File: config.mk
export PLATFORM = ihp-sg13g2
export DESIGN_NAME = bit_permute_pipe
export DESIGN_NICKNAME = d
export VERILOG_FILES = /design/src/rtl/bit_permute_pkg.sv /design/src/rtl/bit_permute_map.sv /design/src/rtl/bit_permute_pipe.sv
export SDC_FILE = /design/constraint.sdc
export NUM_CORES = 1
export LEC_CHECK = 0
export ABC_CLOCK_PERIOD_IN_PS = 14940
export BUFFER_PORTS_ARGS = -buffer_cell sg13g2_buf_4
export CELL_PAD_IN_SITES_DETAIL_PLACEMENT = 0
export CELL_PAD_IN_SITES_GLOBAL_PLACEMENT = 2
export CORE_MARGIN = 22
export CORE_UTILIZATION = 40
export CTS_BUF_LIST = sg13g2_buf_2 sg13g2_buf_4 sg13g2_buf_8
export DETAILED_ROUTE_END_ITERATION = 7
export PLACE_DENSITY = 0.75
export REMOVE_ABC_BUFFERS = 1
export SYNTH_ARGS = -nofsm -noshare
export SYNTH_HDL_FRONTEND = slang
export SYNTH_SLANG_ARGS = --single-unit
File: constraint.sdc
create_clock -name clk -period 14.94 [get_ports clk]
set_input_delay 0.747 -clock clk [delete_from_list [all_inputs] [get_ports clk]]
set_output_delay 0.747 -clock clk [all_outputs]
set_load 0.1 [all_outputs]
File: src/rtl/bit_permute_pkg.sv
// rtl/bit_permute_pkg.sv - shared types and helpers for the runtime bit permuter
// Contents: clog2 for index widths, commit FSM state enum, identity-map entry helper.
package bit_permute_pkg;

  typedef enum logic {
    ACTIVE      = 1'b0,
    COMMIT_WAIT = 1'b1
  } state_e;

  // Widest map index the identity helper can return; truncated to IDX_W at use.
  localparam int MAX_IDX_W = 16;

  function automatic int clog2(input int value);
    int r;
    r = 0;
    for (int x = value - 1; x > 0; x = x >> 1) begin
      r = r + 1;
    end
    return r;
  endfunction

  // Entry k of the identity map selects input bit k.
  function automatic logic [MAX_IDX_W-1:0] identity_sel(input int k);
    return MAX_IDX_W'(k);
  endfunction

endpackage

File: src/rtl/bit_permute_map.sv
// rtl/bit_permute_map.sv - shadow/active double-buffered permutation map
// Ports:
//   clk, rst      : clock, asynchronous active-high reset (both maps -> identity)
//   wr_en         : write shadow[wr_addr] = wr_sel (caller has range-checked)
//   wr_addr       : output bit position being written
//   wr_sel        : input bit that drives that output position
//   copy          : copy shadow to active at this edge
//   active_flat   : active map, entry k in bits [k*IDX_W +: IDX_W]
module bit_permute_map
  import bit_permute_pkg::*;
#(
  parameter int DATA_WIDTH = 32,
  parameter int IDX_W      = 5
) (
  input  logic                        clk,
  input  logic                        rst,
  input  logic                        wr_en,
  input  logic [IDX_W-1:0]            wr_addr,
  input  logic [IDX_W-1:0]            wr_sel,
  input  logic                        copy,
  output logic [DATA_WIDTH*IDX_W-1:0] active_flat
);

  logic [IDX_W-1:0] shadow_q [DATA_WIDTH];
  logic [IDX_W-1:0] shadow_d [DATA_WIDTH];
  logic [IDX_W-1:0] active_q [DATA_WIDTH];
  logic [IDX_W-1:0] active_d [DATA_WIDTH];

  // The copy reads shadow_q, so a write in the same cycle lands in shadow only.
  always_comb begin
    for (int k = 0; k < DATA_WIDTH; k++) begin
      active_d[k] = copy ? shadow_q[k] : active_q[k];
      shadow_d[k] = (wr_en && (wr_addr == IDX_W'(k))) ? wr_sel : shadow_q[k];
    end
  end

  always_ff @(posedge clk or posedge rst) begin
    if (rst) begin
      for (int k = 0; k < DATA_WIDTH; k++) begin
        shadow_q[k] <= IDX_W'(identity_sel(k));
        active_q[k] <= IDX_W'(identity_sel(k));
      end
    end else begin
      shadow_q <= shadow_d;
      active_q <= active_d;
    end
  end

  for (genvar g = 0; g < DATA_WIDTH; g++) begin : g_flat
    assign active_flat[g*IDX_W +: IDX_W] = active_q[g];
  end

endmodule

File: src/rtl/bit_permute_pipe.sv
// rtl/bit_permute_pipe.sv - runtime-programmable registered bit permuter
// Ports:
//   clk, rst            : clock, asynchronous active-high reset
//   perm_en             : 1 = permute through active map, 0 = pass through
//   in_valid/in_ready   : input handshake, in_data is the input word
//   out_valid/out_ready : output handshake, out_data is the registered result
//   cfg_we/addr/sel     : write shadow[cfg_addr] = cfg_sel
//   cfg_commit          : request shadow -> active copy
//   cfg_busy            : commit pending while the output drains
//   cfg_err             : one-cycle pulse after an out-of-range write
module bit_permute_pipe
  import bit_permute_pkg::*;
#(
  parameter  int DATA_WIDTH   = 32,
  parameter  bit COMMIT_DRAIN = 1'b1,
  localparam int IDX_W        = clog2(DATA_WIDTH)
) (
  input  logic                  clk,
  input  logic                  rst,
  input  logic                  perm_en,
  input  logic                  in_valid,
  output logic                  in_ready,
  input  logic [DATA_WIDTH-1:0] in_data,
  output logic                  out_valid,
  input  logic                  out_ready,
  output logic [DATA_WIDTH-1:0] out_data,
  input  logic                  cfg_we,
  input  logic [IDX_W-1:0]      cfg_addr,
  input  logic [IDX_W-1:0]      cfg_sel,
  input  logic                  cfg_commit,
  output logic                  cfg_busy,
  output logic                  cfg_err
);

  state_e                  state_q, state_d;
  logic                    out_valid_q, out_valid_d;
  logic [DATA_WIDTH-1:0]   out_data_q, out_data_d;
  logic                    cfg_err_q, cfg_err_d;
  logic [DATA_WIDTH*IDX_W-1:0] active_flat;
  logic [DATA_WIDTH-1:0]   perm_data;
  logic                    accept;
  logic                    copy;
  logic                    wr_ok;

  assign in_ready = (state_q == ACTIVE) && (!out_valid_q || out_ready);
  assign accept   = in_valid && in_ready;
  // IDX_W can address more positions than DATA_WIDTH when it is not a power of two.
  assign wr_ok    = cfg_we && (int'(cfg_addr) < DATA_WIDTH) && (int'(cfg_sel) < DATA_WIDTH);

  bit_permute_map #(
    .DATA_WIDTH (DATA_WIDTH),
    .IDX_W      (IDX_W)
  ) u_map (
    .clk         (clk),
    .rst         (rst),
    .wr_en       (wr_ok),
    .wr_addr     (cfg_addr),
    .wr_sel      (cfg_sel),
    .copy        (copy),
    .active_flat (active_flat)
  );

  // Uses the map as it stands this cycle, so a word accepted on a swap edge sees the old map.
  always_comb begin
    perm_data = '0;
    for (int k = 0; k < DATA_WIDTH; k++) begin
      perm_data[k] = perm_en ? in_data[active_flat[k*IDX_W +: IDX_W]] : in_data[k];
    end
  end

  always_comb begin
    state_d     = state_q;
    copy        = 1'b0;
    out_valid_d = out_valid_q;
    out_data_d  = out_data_q;
    cfg_err_d   = cfg_we && !wr_ok;

    if (accept) begin
      out_valid_d = 1'b1;
      out_data_d  = perm_data;
    end else if (out_ready) begin
      out_valid_d = 1'b0;
    end

    case (state_q)
      ACTIVE: begin
        if (cfg_commit) begin
          if (!COMMIT_DRAIN || (!out_valid_q && !accept)) begin
            copy = 1'b1;
          end else begin
            state_d = COMMIT_WAIT;
          end
        end
      end
      COMMIT_WAIT: begin
        // Input is stalled here, so the output register only empties or holds.
        if (!out_valid_q || out_ready) begin
          copy    = 1'b1;
          state_d = ACTIVE;
        end
      end
      default: state_d = ACTIVE;
    endcase
  end

  always_ff @(posedge clk or posedge rst) begin
    if (rst) begin
      state_q     <= ACTIVE;
      out_valid_q <= 1'b0;
      out_data_q  <= '0;
      cfg_err_q   <= 1'b0;
    end else begin
      state_q     <= state_d;
      out_valid_q <= out_valid_d;
      out_data_q  <= out_data_d;
      cfg_err_q   <= cfg_err_d;
    end
  end

  assign out_valid = out_valid_q;
  assign out_data  = out_data_q;
  assign cfg_err   = cfg_err_q;
  assign cfg_busy  = (state_q == COMMIT_WAIT);

endmodule

File: ihp-sg13g2_excerpts/config.mk
# Excerpt of ihp-sg13g2/config.mk
# The design's config.mk overrides what is set with ?=.
export DONT_USE_CELLS += \
sg13g2_lgcp_1 \
sg13g2_sighold \
sg13g2_slgcp_1 \
sg13g2_dfrbp_2
export IO_PLACER_V ?= Metal2
export IO_PLACER_H ?= Metal3
export MIN_ROUTING_LAYER    ?= Metal2
export MAX_ROUTING_LAYER    ?= Metal5
File: ihp-sg13g2_excerpts/tech.lef
# Excerpt of ihp-sg13g2/lef/sg13g2_tech.lef
LAYER Metal1
  TYPE ROUTING ;
  DIRECTION HORIZONTAL ;
  PITCH 0.42 ;
  WIDTH 0.16 ;
END Metal1
LAYER Metal2
  TYPE ROUTING ;
  DIRECTION VERTICAL ;
  PITCH 0.48 ;
  WIDTH 0.20 ;
END Metal2
LAYER Metal3
  TYPE ROUTING ;
  DIRECTION HORIZONTAL ;
  PITCH 0.42 ;
  WIDTH 0.20 ;
END Metal3
LAYER Metal4
  TYPE ROUTING ;
  DIRECTION VERTICAL ;
  PITCH 0.48 ;
  WIDTH 0.20 ;
END Metal4
LAYER Metal5
  TYPE ROUTING ;
  DIRECTION HORIZONTAL ;
  PITCH 0.42 ;
  WIDTH 0.20 ;
END Metal5
# Excerpt of ihp-sg13g2/lef/sg13g2_stdcell.lef
SITE CoreSite
  CLASS CORE ;
  SIZE 0.48 BY 3.78 ;
END CoreSite
File: ihp-sg13g2_excerpts/setRC.tcl
# Excerpt of ihp-sg13g2/setRC.tcl
# Resistance in kohm and capacitance in pF, per um of wire. Final timing uses extracted values instead.
set_layer_rc -layer Metal2 -resistance 2.53519E-03 -capacitance 1.69121E-04
set_layer_rc -layer Metal3 -resistance 1.54329E-03 -capacitance 1.82832E-04
set_layer_rc -layer Metal4 -resistance 6.31424E-04 -capacitance 1.66454E-04
set_layer_rc -layer Metal5 -resistance 6.84051E-04 -capacitance 8.57431E-05
set_wire_rc -signal -resistance 2.07259E-03 -capacitance 1.73072E-04
set_wire_rc -clock -resistance 2.48603E-03 -capacitance 1.44812E-04
File: ihp-sg13g2_excerpts/cells.lib
/* Excerpt of the cell library that the flow read, with its values unchanged. It holds, for a
   selection of cell families, the type with the most instances after synthesis of run 1. Some cells
   of the worst setup path after synthesis of run 1 are included. Delay tables are given for some
   arcs of that path. Other cells, attributes and tables are omitted. */
/* ihp-sg13g2/lib/sg13g2_stdcell_typ_1p20V_25C.lib */
library (sg13g2_stdcell_typ_1p20V_25C) {
  delay_model : table_lookup;
  capacitive_load_unit (1,pf);
  leakage_power_unit : "1pW";
  time_unit : "1ns";
  voltage_unit : "1V";
  nom_temperature : 25;
  nom_voltage : 1.2;
  operating_conditions (sg13g2_stdcell_typ_1p20V_25C) {
    process : 1;
    temperature : 25;
    voltage : 1.2;
  }
  lu_table_template (TIMING_DELAY_7x7ds1) {
    variable_1 : input_net_transition;
    variable_2 : total_output_net_capacitance;
  }
  cell (sg13g2_buf_8) {
    area : 23.5872;
    cell_leakage_power : 692.69;
    pin (X) {
      direction : "output";
      function : "A";
    }
    pin (A) {
      direction : "input";
      capacitance : 0.00856578;
    }
  }
  cell (sg13g2_dfrbpq_1) {
    area : 48.9888;
    cell_leakage_power : 510.516;
    pin (Q) {
      direction : "output";
      function : "IQ";
    }
    pin (CLK) {
      direction : "input";
      capacitance : 0.00276968;
    }
    pin (D) {
      direction : "input";
      capacitance : 0.00141962;
    }
    pin (RESET_B) {
      direction : "input";
      capacitance : 0.00508666;
    }
    ff (IQ,IQN) {
      clear : "RESET_B'";
      clocked_on : "CLK";
      next_state : "D";
    }
  }
  cell (sg13g2_mux2_1) {
    area : 18.144;
    cell_leakage_power : 246.339;
    pin (X) {
      direction : "output";
      function : "(!S*A0)+(S*A1)";
    }
    pin (A0) {
      direction : "input";
      capacitance : 0.00278055;
    }
    pin (A1) {
      direction : "input";
      capacitance : 0.00288461;
    }
    pin (S) {
      direction : "input";
      capacitance : 0.00505031;
    }
  }
  cell (sg13g2_nand2_1) {
    area : 7.2576;
    cell_leakage_power : 81.2456;
    pin (Y) {
      direction : "output";
      function : "!(A*B)";
    }
    pin (A) {
      direction : "input";
      capacitance : 0.00288593;
    }
    pin (B) {
      direction : "input";
      capacitance : 0.00297812;
    }
  }
  cell (sg13g2_nand2b_2) {
    area : 14.5152;
    pin (Y) {
      direction : "output";
      function : "!(!A_N*B)";
      timing () {
        related_pin : "A_N";
        timing_sense : positive_unate;
        timing_type : combinational;
        cell_rise (TIMING_DELAY_7x7ds1) {
          index_1 ("0.0186, 0.0966, 0.174, 0.3294, 0.6408, 1.263, 2.5074");
          index_2 ("0.001, 0.0468, 0.078, 0.1296, 0.216, 0.36, 0.6");
          values ( \
            "0.0679004, 0.13623, 0.179769, 0.251552, 0.371601, 0.570745, 0.902864", \
            "0.107314, 0.176272, 0.219833, 0.291523, 0.411156, 0.610886, 0.943022", \
            "0.133942, 0.204032, 0.247426, 0.319054, 0.438709, 0.63826, 0.970171", \
            "0.172589, 0.24539, 0.288625, 0.359612, 0.479198, 0.677945, 1.0105", \
            "0.227716, 0.306691, 0.349367, 0.420226, 0.53914, 0.737793, 1.06937", \
            "0.300297, 0.393859, 0.437776, 0.508459, 0.626295, 0.824276, 1.15468", \
            "0.395982, 0.512954, 0.56183, 0.633135, 0.750151, 0.946037, 1.2761" \
          );
        }
      }
    }
    pin (A_N) {
      direction : "input";
      capacitance : 0.00219968;
    }
    pin (B) {
      direction : "input";
      capacitance : 0.00561566;
    }
  }
  cell (sg13g2_nor2b_1) {
    area : 9.072;
    pin (Y) {
      direction : "output";
      function : "!(A+!B_N)";
      timing () {
        related_pin : "B_N";
        timing_sense : positive_unate;
        timing_type : combinational;
        cell_rise (TIMING_DELAY_7x7ds1) {
          index_1 ("0.0186, 0.0966, 0.174, 0.3294, 0.6408, 1.263, 2.5074");
          index_2 ("0.001, 0.0234, 0.039, 0.0648, 0.108, 0.18, 0.3");
          values ( \
            "0.0718906, 0.203199, 0.292994, 0.441362, 0.689935, 1.10338, 1.79305", \
            "0.105429, 0.236985, 0.327056, 0.475574, 0.724119, 1.13847, 1.82787", \
            "0.126989, 0.258726, 0.348764, 0.49739, 0.746092, 1.15988, 1.85035", \
            "0.15766, 0.290193, 0.380441, 0.529099, 0.777586, 1.19165, 1.88131", \
            "0.199678, 0.335331, 0.425212, 0.574097, 0.822785, 1.23694, 1.92687", \
            "0.257633, 0.399417, 0.489182, 0.638048, 0.887326, 1.3009, 1.99071", \
            "0.33249, 0.488753, 0.578974, 0.728364, 0.977157, 1.39116, 2.08124" \
          );
        }
      }
    }
    pin (A) {
      direction : "input";
      capacitance : 0.00292348;
    }
    pin (B_N) {
      direction : "input";
      capacitance : 0.00226593;
    }
  }
}
Cells and area after synthesis of run 1, for the excerpt's cell types.
Instances and area: dfrbpq_1 (number 354, total area 17342.0 um^2); mux2_1 (number 296, total area 5370.6 um^2); nand2_1 (number 177, total area 1284.6 um^2); buf_8 (number 154, total area 3632.4 um^2); nor2b_1 (number 27, total area 244.9 um^2); nand2b_2 (number 1, total area 14.5 um^2); other types (30) (number 901, total area 17465.2 um^2); total (number 1910, total area 45354.3 um^2).

Worst setup path after synthesis of run 1, arc by arc. OpenSTA, ideal clock, no wires.

Kind: input to output. Arrival at the input port: 0.7470 ns.

Arc by arc: nand2b_2 (arc A_N->Y, transitions rise->rise, input transition 0.0000 ns, fanout 4, load 0.0134 pF, cell delay 0.0770 ns); nor2b_1 (arc B_N->Y, transitions rise->rise, input transition 0.0901 ns, fanout 1, load 0.1000 pF, cell delay 0.6753 ns).

Arrival time: 1.4993 ns. Required time: 14.1930 ns. Path slack: 12.6937 ns.

==> results of run 1 <==
-- layer usage --
metal,GRT usage,vias to the layer above,part of all wire
Metal1,-,7834,-
Metal2,0.197,7939,0.49
Metal3,0.151,356,0.48
Metal4,0.00179,17,0.026
Metal5,0.000754,-,0.0035
-- power breakdown --
group,switching (mW),internal (mW),total [mW]
registers,0.213,1.68,1.90
logic,0.624,0.920,1.54
clock network,0.247,0.282,0.533
-- cell families (layout without fill, tap and decap cells) --
kind of cell	Yosys count	count (layout)
AOI/OAI and AO/OA	167	167
buffers and inverters	403	542
DFF	354	354
muxes	562	562
other	1	1
and+or+nand+nor	423	423
-- worst paths after layout --
check                                   startpoint                endpoint  slack [ns]  cells after the start
worst max-delay path                           rst     u_map.shadow_q[117]       12.48                      9
worst min-delay path            u_map.shadow_q[83]   u_map.active_flat[78]        0.27                      2
worst max register to register            cfg_busy  u_map.active_flat[101]       12.82                      8
worst min register to register  u_map.shadow_q[83]   u_map.active_flat[78]        0.27                      2
max in group clk                          in_valid  u_map.active_flat[101]       12.56                     10
min in group asynchronous                      rst  u_map.active_flat[126]        0.97                      3
-- per-stage QoR --
stage	power, mW	instances	hold slack [ns]	utilization	worst slack, ns
after detailed placement	3.45	1988	0.272	0.379	12.11
after floorplan	3.27	1574	0.263	-	7.15
after global routing	4.11	2049	0.292	0.391	12.34
after global placement	3.43	1988	0.271	0.379	12.19
after CTS	3.97	2049	0.270	0.391	12.48
final	3.97	2049	0.267	0.391	12.48
-- sequential cells by signal, indices dropped and copies added, names as in the netlist --
register and cells:
u_map.active_flat 160, u_map.shadow_q 160, out_data 32, cfg_busy 1
out_valid 1
-- final cells by class --
class	count	area [um2]
fill	6714	68100
sequential	354	17300
multi-input combinational	1152	21100
timing repair buffer	414	3610
clock inverter	4	25.4
inverter	67	367
tie	1	7.26
clock buffer	57	1340
-- Yosys cell counts (all sizes together) --
| cell | count | share of area |
|---|---|---|
| or2 | 2 | 0.00040 |
| and4 | 2 | 0.00064 |
| nand2 | 181 | 0.029 |
| tielo | 1 | 0.00016 |
| nor2 | 34 | 0.0059 |
| nor3 | 32 | 0.0067 |
| nand3 | 25 | 0.0050 |
| nor4 | 31 | 0.012 |
| mux4 | 266 | 0.22 |
| nand3b | 2 | 0.00056 |
| a221oi | 27 | 0.0086 |
| and3 | 1 | 0.00028 |
| and2 | 5 | 0.0010 |
| or3 | 20 | 0.0056 |
| nand2b | 30 | 0.0061 |
| o21ai | 125 | 0.025 |
| nand4 | 30 | 0.0072 |
| dfrbpq | 354 | 0.38 |
| a21oi | 7 | 0.0014 |
| a21o | 2 | 0.00056 |
| mux2 | 296 | 0.12 |
| inv | 67 | 0.0081 |
| buf | 336 | 0.14 |
| a22oi | 6 | 0.0014 |
| nor2b | 28 | 0.0057 |
-- worst max-delay path: stages --
cell and delay (ns):
buf_4 0.06, inv_1 0.15, buf_1 0.25, buf_1 0.18, buf_1 0.22, buf_1 0.22, buf_1 0.22, buf_1 0.27
buf_1 0.27
==> metrics, run 1 <==
Routability Congestion=between 0.5 and 0.6; Netlist Area Pre-Place=around 0.045 mm2; # rows=88; fin. max-slew vios=0; hold-fix buffers at CTS=0; Initial DRC Count=956; initial antenna violation count=0; post-synthesis xor/xnor area fraction=0; Cells after Synth=between 1500 and 2000; Routed Metal3 length=roughly 47000 um; share of cells above drive strength 1=0.0864; distinct cell type count after synthesis=36; Setup TNS Final=0 ns; Setup violations, final=0; placed cell areas=approximately 0.042 mm2; vias per cell=roughly 8; commonest cells after routing, fill and taps aside=354 x dfrbpq_1, 331 x buf_1, 296 x mux2_1, 266 x mux4_1, 177 x nand2_1; number of global-route vias before repair=approximately 17000; Worst Path Required=15.08 ns; Max Buffers Root-to-Sink=3; area growth from synthesis to layout=-3.41%; Ys Warns=1; Reg clk slew, reported paths=0.04 ns; Metal4 wire len=2560 um; via count=about 16000; MaxCap Viol Count=0; syn_area_per_cell=23.7 um2; Final #Nets=roughly 2100; crit path launch type=input pin; flops & latches, synth=about 350; CP max FO=8; sequential fraction of the synthesis area=0.382; cts bufs inserted=54; IO Count=85; worst min path class=reg2reg; RSZ-0062 raised after global routing=no; main combinational cell family by area after synthesis=multiplexers; minimum clock period=between 2 and 2.5 ns; Die W=approximately 380 um; CTS resizes=0; drt first pass iters=5; status=finished clean; Total GRT Usage=0.0867; portion of netlist area occupied by mux cells=0.342; Metal2 wire length=around 48000 um; Initial Util=0.405; total wire length=slightly below 100000 um; post-synthesis compound-gate area fraction=0.0370; Simple-Gate Fraction of Synth Area=0.0867; final antenna diode count=0; Lkg Pwr=4520 nW; fin area=roughly 0.044 mm2; most common cell after layout, fill and taps aside=dfrbpq_1; post-route ant nets=0; pwr/cell area=90.7 mW/mm2; CTS sink count=approximately 350; Worst slew margin=0.689; Fin. Hold Viols=0; WS Path Type=in2async; CTS tree=done; Post-CTS Setup Repair Bufs=0; Worst VDD drop=approximately 0.0013 V; Final Skew=0.0164 ns; Core ar.=approximately 0.11 mm2; hpwl dp=about 75000 um; max frequency=~400 MHz; largest net degree at the start of global routing=9; H-tree depth=3; Worst EP arrival=around 2.6 ns; die area=about 0.14 mm2; Worst Setup End Kind=asynchronous set/reset pin; max-fanout violation count=0; Clock Latency Late Sink=roughly 0.33 ns; die height=about 380 um; global-route wire length before repair=~140000 um; GR Overflow Total=0; port buffer count=83; final clock period utilization by the worst path=0.164; Slew @ Worst Pin=about 0.78 ns; drt wl/cell=approximately 48 um; CTS root buf=buf_8; DRC=0; Tapcells=0
Power figures use the tool's default switching activity.
==> run 2: changes to the inputs <==
Settings changed: ABC_CLOCK_PERIOD_IN_PS 14940 to 1990, PLACE_DENSITY 0.75 to 0.78.
Clock period 14.94 ns to 1.99 ns, I/O delays scaled along.
==> run 2 against run 1 <==
Clock power rose to 7.4 times the previous value; combinational power rose to 7.4 times the previous value; first-iteration DRC count is 16% higher; wire length rose by 3.3%; flip-flop and latch count unchanged; highest routed layer unchanged; clock skew is 0.0038 ns higher; core utilization increased by 0.70 points; final area increased by 1.8%; clock-buffer cell count is the same; critical path type is now reg2reg.
==> metrics, run 2 (same netlist as run 1, synthesis figures left out) <==
critical path, cell by cell=a21oi_1 > o21ai_1 > buf_8 > buf_8 > buf_1 > buf_1 > mux2_1; Initial DRC Count=1107 (+16%); die height=381 um (unchanged); drt wl/cell=47.5 um (-0.40%); CTS sink count=354 (unchanged); Pwr Total=29.9 mW (+650%); share of cells above drive strength 1=0.105 (+0.0190); placed insts=2056 (+3.4%); pwr/cell area=670 mW/mm2 (+640%); Tapcells=0 (unchanged); initial antenna violation count=0 (unchanged); Largest stage delay, worst path=0.24 ns (-0.03 ns); worst min path class=in2reg; Core ar.=0.112 mm2 (unchanged); via count=16600 (+2.9%); Worst EP arrival=1.67 ns (-0.93 ns); Setup TNS Final=0 ns (unchanged); commonest cells after routing, fill and taps aside=354 x dfrbpq_1, 350 x buf_1, 296 x mux2_1, 266 x mux4_1, 177 x nand2_1; area growth from synthesis to layout=-1.69%; CTS root buf=buf_8; IO Count=85 (unchanged); largest net degree at the start of global routing=9 (unchanged); cts bufs inserted=54 (unchanged); # rows=88 (unchanged); Routability Congestion=0.492 (-3.1%); Die W=381 um (unchanged); final antenna diode count=0 (unchanged); Worst Path Required=2.19 ns (-12.89 ns); minimum clock period=1.47 ns; vias per cell=7.82 (-0.76%); GR Overflow Total=0 (unchanged); Setup violations, final=0 (unchanged); fin area=0.0446 mm2 (+1.8%); Total GRT Usage=0.0898 (+0.00309); WS Path Type=reg2reg; Critical path buffers and inverters=4 (-5); delay-heaviest family, CP=buffers and inverters; placed cell areas=0.0431 mm2 (+1.6%); Post-Layout Cell Count=2125 (+3.7%); total wire length=101000 um (+3.3%); max-fanout violation count=0 (unchanged); Initial Util=0.405 (unchanged); CP max FO=8 (unchanged); Slew @ Worst Pin=0.476 ns (-0.305 ns); H-tree depth=3 (unchanged); Worst VDD drop=0.00905 V (+580%); DRC=0 (unchanged); Post-CTS Setup Repair Bufs=0 (unchanged); global-route wire length before repair=146000 um (+3.0%); port buffer count=83 (unchanged); RSZ-0062 raised after global routing=no; Slowest-stage cell, CP=dfrbpq_1; hpwl dp=77500 um (+2.9%); CTS tree=done; final clock period utilization by the worst path=0.737; Final Skew=0.0202 ns (+0.00379 ns); number of global-route vias before repair=17400 (+1.2%); max frequency=682 MHz; crit path launch type=flop; status=finished clean; Fin. Hold Viols=0 (unchanged); fin. max-slew vios=0 (unchanged); Worst slew margin=0.810 (+0.122); Final #Nets=2167 (+3.5%); Worst Setup End Kind=flop; Reg clk slew, reported paths=0.03 ns (about the same); Clock Latency Late Sink=0.33 ns (about the same); filler cell count=6650 (-0.95%); MaxCap Viol Count=0 (unchanged); die area=0.145 mm2 (unchanged); most common cell after layout, fill and taps aside=dfrbpq_1; drt first pass iters=5 (unchanged); Min Hold Slack=0.0604 ns (-0.207 ns); Max Buffers Root-to-Sink=3 (unchanged); Lkg Pwr=4490 nW (-0.71%); post-route ant nets=0 (unchanged)
[run 2: timing repair]
action,in CTS,in global routing
hold buffers,5,1
resized for setup,0,0
hold endpoints to repair,7,1
[run 2: power by group]
group / total (mW) / switching, mW / internal (mW)
combinational: 11.4 / 4.42 / 6.96
clock: 3.94 / 1.82 / 2.12
sequential: 14.5 / 1.91 / 12.6
[run 2: path summary, 6_finish.rpt]
path / cells past startpoint / endpoint / from / slack [ns]
max in group asynchronous: 5 / u_map.shadow_q[64] / rst / 1.03
worst max register to register: 7 / u_map.active_flat[61] / cfg_busy / 0.52
worst min-delay path: 2 / u_map.shadow_q[101] / cfg_sel[1] / 0.06
worst max-delay path: 7 / u_map.active_flat[61] / cfg_busy / 0.52
min in group asynchronous: 3 / u_map.shadow_q[45] / rst / 0.40
worst min register to register: 2 / u_map.active_flat[48] / u_map.shadow_q[113] / 0.28
[run 2: cell type report]
type / count / area [um2] / area share
multi-input cells: 1152 / 21100 / 0.474
flip-flops and latches: 354 / 17300 / 0.389
repair buffers: 488 / 4380 / 0.0982
clock buffers: 57 / 1340 / 0.0302
inverters: 67 / 367 / 0.00822
clock inverters: 6 / 32.7 / 0.000732
tie cells: 1 / 7.26 / 0.000163
[run 2: per-layer routing]
metal / vias up / routed length [um] / GRT usage
Metal3: 430 / 46800 / 0.151
Metal1: 7984 / - / -
Metal4: 15 / 3410 / 0.00325
Metal2: 8188 / 50500 / 0.211
Metal5: - / 257 / 0.000448
[run 2: metrics by stage]
| step | util | setup slack [ns] |
|---|---|---|
| 2_1_floorplan | - | -5.56 |
| 3_3_place_gp | 0.385 | 0.483 |
| 3_5_place_dp | 0.385 | 0.488 |
| 4_1_cts | 0.398 | 0.479 |
| 5_1_grt | 0.398 | 0.387 |
| 6_report | 0.398 | 0.524 |
==> run 3: changes to the inputs <==
Settings changed: ABC_CLOCK_PERIOD_IN_PS 1990 to 1400, PLACE_DENSITY 0.78 to 0.75.
Clock period 1.99 ns to 1.4 ns, I/O delays scaled along.
==> run 3 against run 2 <==
Worst setup slack worse by 0.41 ns; first-iteration DRC count is 7.5% lower; worst hold slack better by 0.016 ns; fmax is 14% higher; register-to-register slack worse by 0.41 ns; critical path depth is 1 lower; final area is 2.3% higher; sequential power is 43% higher; largest power group unchanged.
==> metrics, run 3 (same netlist as run 1, synthesis figures left out) <==
Final Skew=0.0116 ns (-0.00859 ns); largest net degree at the start of global routing=9 (unchanged); via count=16700 (+0.72%); share of cells above drive strength 1=0.154 (+0.0489); Post-Layout Cell Count=2177 (+2.4%); worst flop-to-flop path endpoint=out_data[15]; DRC=0 (unchanged); MaxCap Viol Count=0 (unchanged); fin. max-slew vios=0 (unchanged); final antenna diode count=0 (unchanged); origin of the worst setup path=u_map.active_flat[75]; placed insts=2105 (+2.4%); pwr/cell area=943 mW/mm2 (+41%); Final #Nets=2219 (+2.4%); Die W=381 um (unchanged); register area=0.0173 mm2 (about the same); Worst Setup End Kind=flop; CP max FO=8 (unchanged); Post-CTS Setup Repair Bufs=0 (unchanged); Critical path buffers and inverters=1 (-3); r2r setup slk=0.12 ns (-0.41 ns); most common cell after layout, fill and taps aside=dfrbpq_1; Cells on Worst Hold Path=4 (+2); worst min path class=in2reg; CTS root buf=buf_8; placed cell areas=0.0441 mm2 (+2.2%); CTS tree=done; Metal2 wire length=49900 um (-1.3%); initial antenna violation count=0 (unchanged); Final Core Density=0.408 (+0.00916); switching share of total power=0.274 (+0.000742); Total GRT Usage=0.0919 (+0.00211); max-fanout violation count=0 (unchanged); Max Buffers Root-to-Sink=3 (unchanged); Routability Congestion=0.489 (-0.55%); commonest cells after routing, fill and taps aside=353 x dfrbpq_1, 296 x mux2_1, 294 x buf_1, 266 x mux4_1, 177 x nand2_1; clock power share=0.133 (about the same); Setup TNS Final=0 ns (unchanged); # rows=88 (unchanged); global-route wire length before repair=149000 um (+2.1%); Worst Path Required=1.58 ns (-0.61 ns); minimum clock period=1.28 ns (-0.185 ns); Worst slew margin=0.838 (+0.0279); delay-heaviest family, CP=flip-flops; Worst VDD drop=0.0109 V (+20%); die height=381 um (unchanged); Tapcells=0 (unchanged); Initial Util=0.405 (unchanged); drt first pass iters=5 (unchanged); vias per cell=7.69 (-1.7%); drt wl/cell=47.5 um (-0.10%); die area=0.145 mm2 (unchanged); Largest stage delay, worst path=0.39 ns (+0.15 ns); Multi-input gate area=0.0211 mm2 (unchanged); port buffer count=83 (unchanged); Reg clk slew, reported paths=0.04 ns (about the same); filler cell count=6620 (-0.45%); Setup violations, final=0 (unchanged); sequential power share=0.481 (-0.006); Slew @ Worst Pin=0.406 ns (-0.0700 ns); Metal4 wire len=3400 um (-0.35%); fin area=0.0456 mm2 (+2.3%); P_int=31.2 mW (+44%); Clock Latency Late Sink=0.33 ns (about the same); RSZ-0062 raised after global routing=no; Lkg Pwr=4440 nW (-0.99%); Initial DRC Count=1024 (-7.5%); Worst Hold End=cfg_busy; CTS sink count=354 (unchanged); post-route ant nets=0 (unchanged); Fin. Hold Viols=0 (unchanged); R2R cell count=6 (-1); hold_sp=in_valid; cts bufs inserted=55 (+1.9%); H-tree depth=3 (unchanged); number of global-route vias before repair=17700 (+1.7%); WS Path Type=reg2reg; Core ar.=0.112 mm2 (unchanged); Min Hold Slack=0.0762 ns (+0.0158 ns); origin of the critical flop-to-flop path=u_map.active_flat[75]; total wire length=103000 um (+2.3%); final clock period utilization by the worst path=0.916 (+0.179); crit path launch type=flop; GR Overflow Total=0 (unchanged); critical path, cell by cell=buf_1 > mux4_1 > nand2_1 > nand4_1 > nand3_1 > a221oi_1; total net switching power=11.8 mW (+44%); area growth from synthesis to layout=0.572%; hpwl dp=79900 um (+3.1%); Routed Metal3 length=50000 um (+6.9%); Worst EP arrival=1.46 ns (-0.21 ns); Slowest-stage cell, CP=dfrbpq_1; max frequency=780 MHz (+14%); status=finished clean; combinational power share=0.386 (+0.005); IO Count=85 (unchanged)
## run 3: cell types whose count changed in the layout (fill, tap and decap cells not counted), sizes merged
cell	previous run	this run
buf	539	589
dlygate4sd3	6	8
## run 3: how the worst max path moves through the flow
stage / to / slack (ns) / cells past startpoint
final: out_data[15] / 0.12 / 6
after detailed placement: out_data[2] / -0.005 / 6
after floorplan: u_map.active_flat[0] / -6.15 / 3
after global placement: out_data[0] / 0.06 / 7
after CTS: out_data[28] / 0.1 / 5
after global routing: out_data[15] / 0.02 / 6
## run 3: power groups by stage
stage / Clock, mW / Combinational [mW] / Sequential (mW)
3_5_place_dp: 0 / 16.5 / 20.8
5_1_grt: 6.14 / 17.4 / 21.0
3_3_place_gp: 0 / 16.3 / 20.7
4_1_cts: 5.76 / 16.5 / 20.7
6_report: 5.72 / 16.6 / 20.7
2_1_floorplan: 0 / 9.62 / 21.3
## run 3: what timing repair did
item                                    4_1_cts  5_1_grt
hold endpoints to repair                     11        1
hold buffers                                  7        1
endpoints found under the setup margin        0        1
gates resized for setup                       0        1
## run 3: cell type report
type	count	area share
clock buffer	58	0.0300
timing repair buffer	539	0.118
tie	1	0.000159
sequential	354	0.380
clock inverter	6	0.000915
inverter	67	0.00804
multi-input combinational	1152	0.463
## run 3: stage by stage
stage / power (mW) / setup slack, ns
2_1_floorplan: 30.9 / -6.15
3_3_place_gp: 37.1 / 0.0619
3_5_place_dp: 37.3 / -0.00468
4_1_cts: 43.0 / 0.0971
5_1_grt: 44.6 / 0.0151
6_report: 43.0 / 0.118
## run 3: metal layers
| metal | vias to the layer above | global-route usage | part of all wire |
|---|---|---|---|
| Metal5 | - | 0 | 0.00058 |
| Metal4 | 7 | 0.00267 | 0.033 |
| Metal3 | 450 | 0.162 | 0.48 |
| Metal2 | 8175 | 0.207 | 0.48 |
| Metal1 | 8105 | - | - |
## run 3: tightest hold or removal path, stage by stage
cell,delay (ns)
buf_4,0.06
nor2b_2,0.09
a22oi_1,0.10
inv_1,0.04
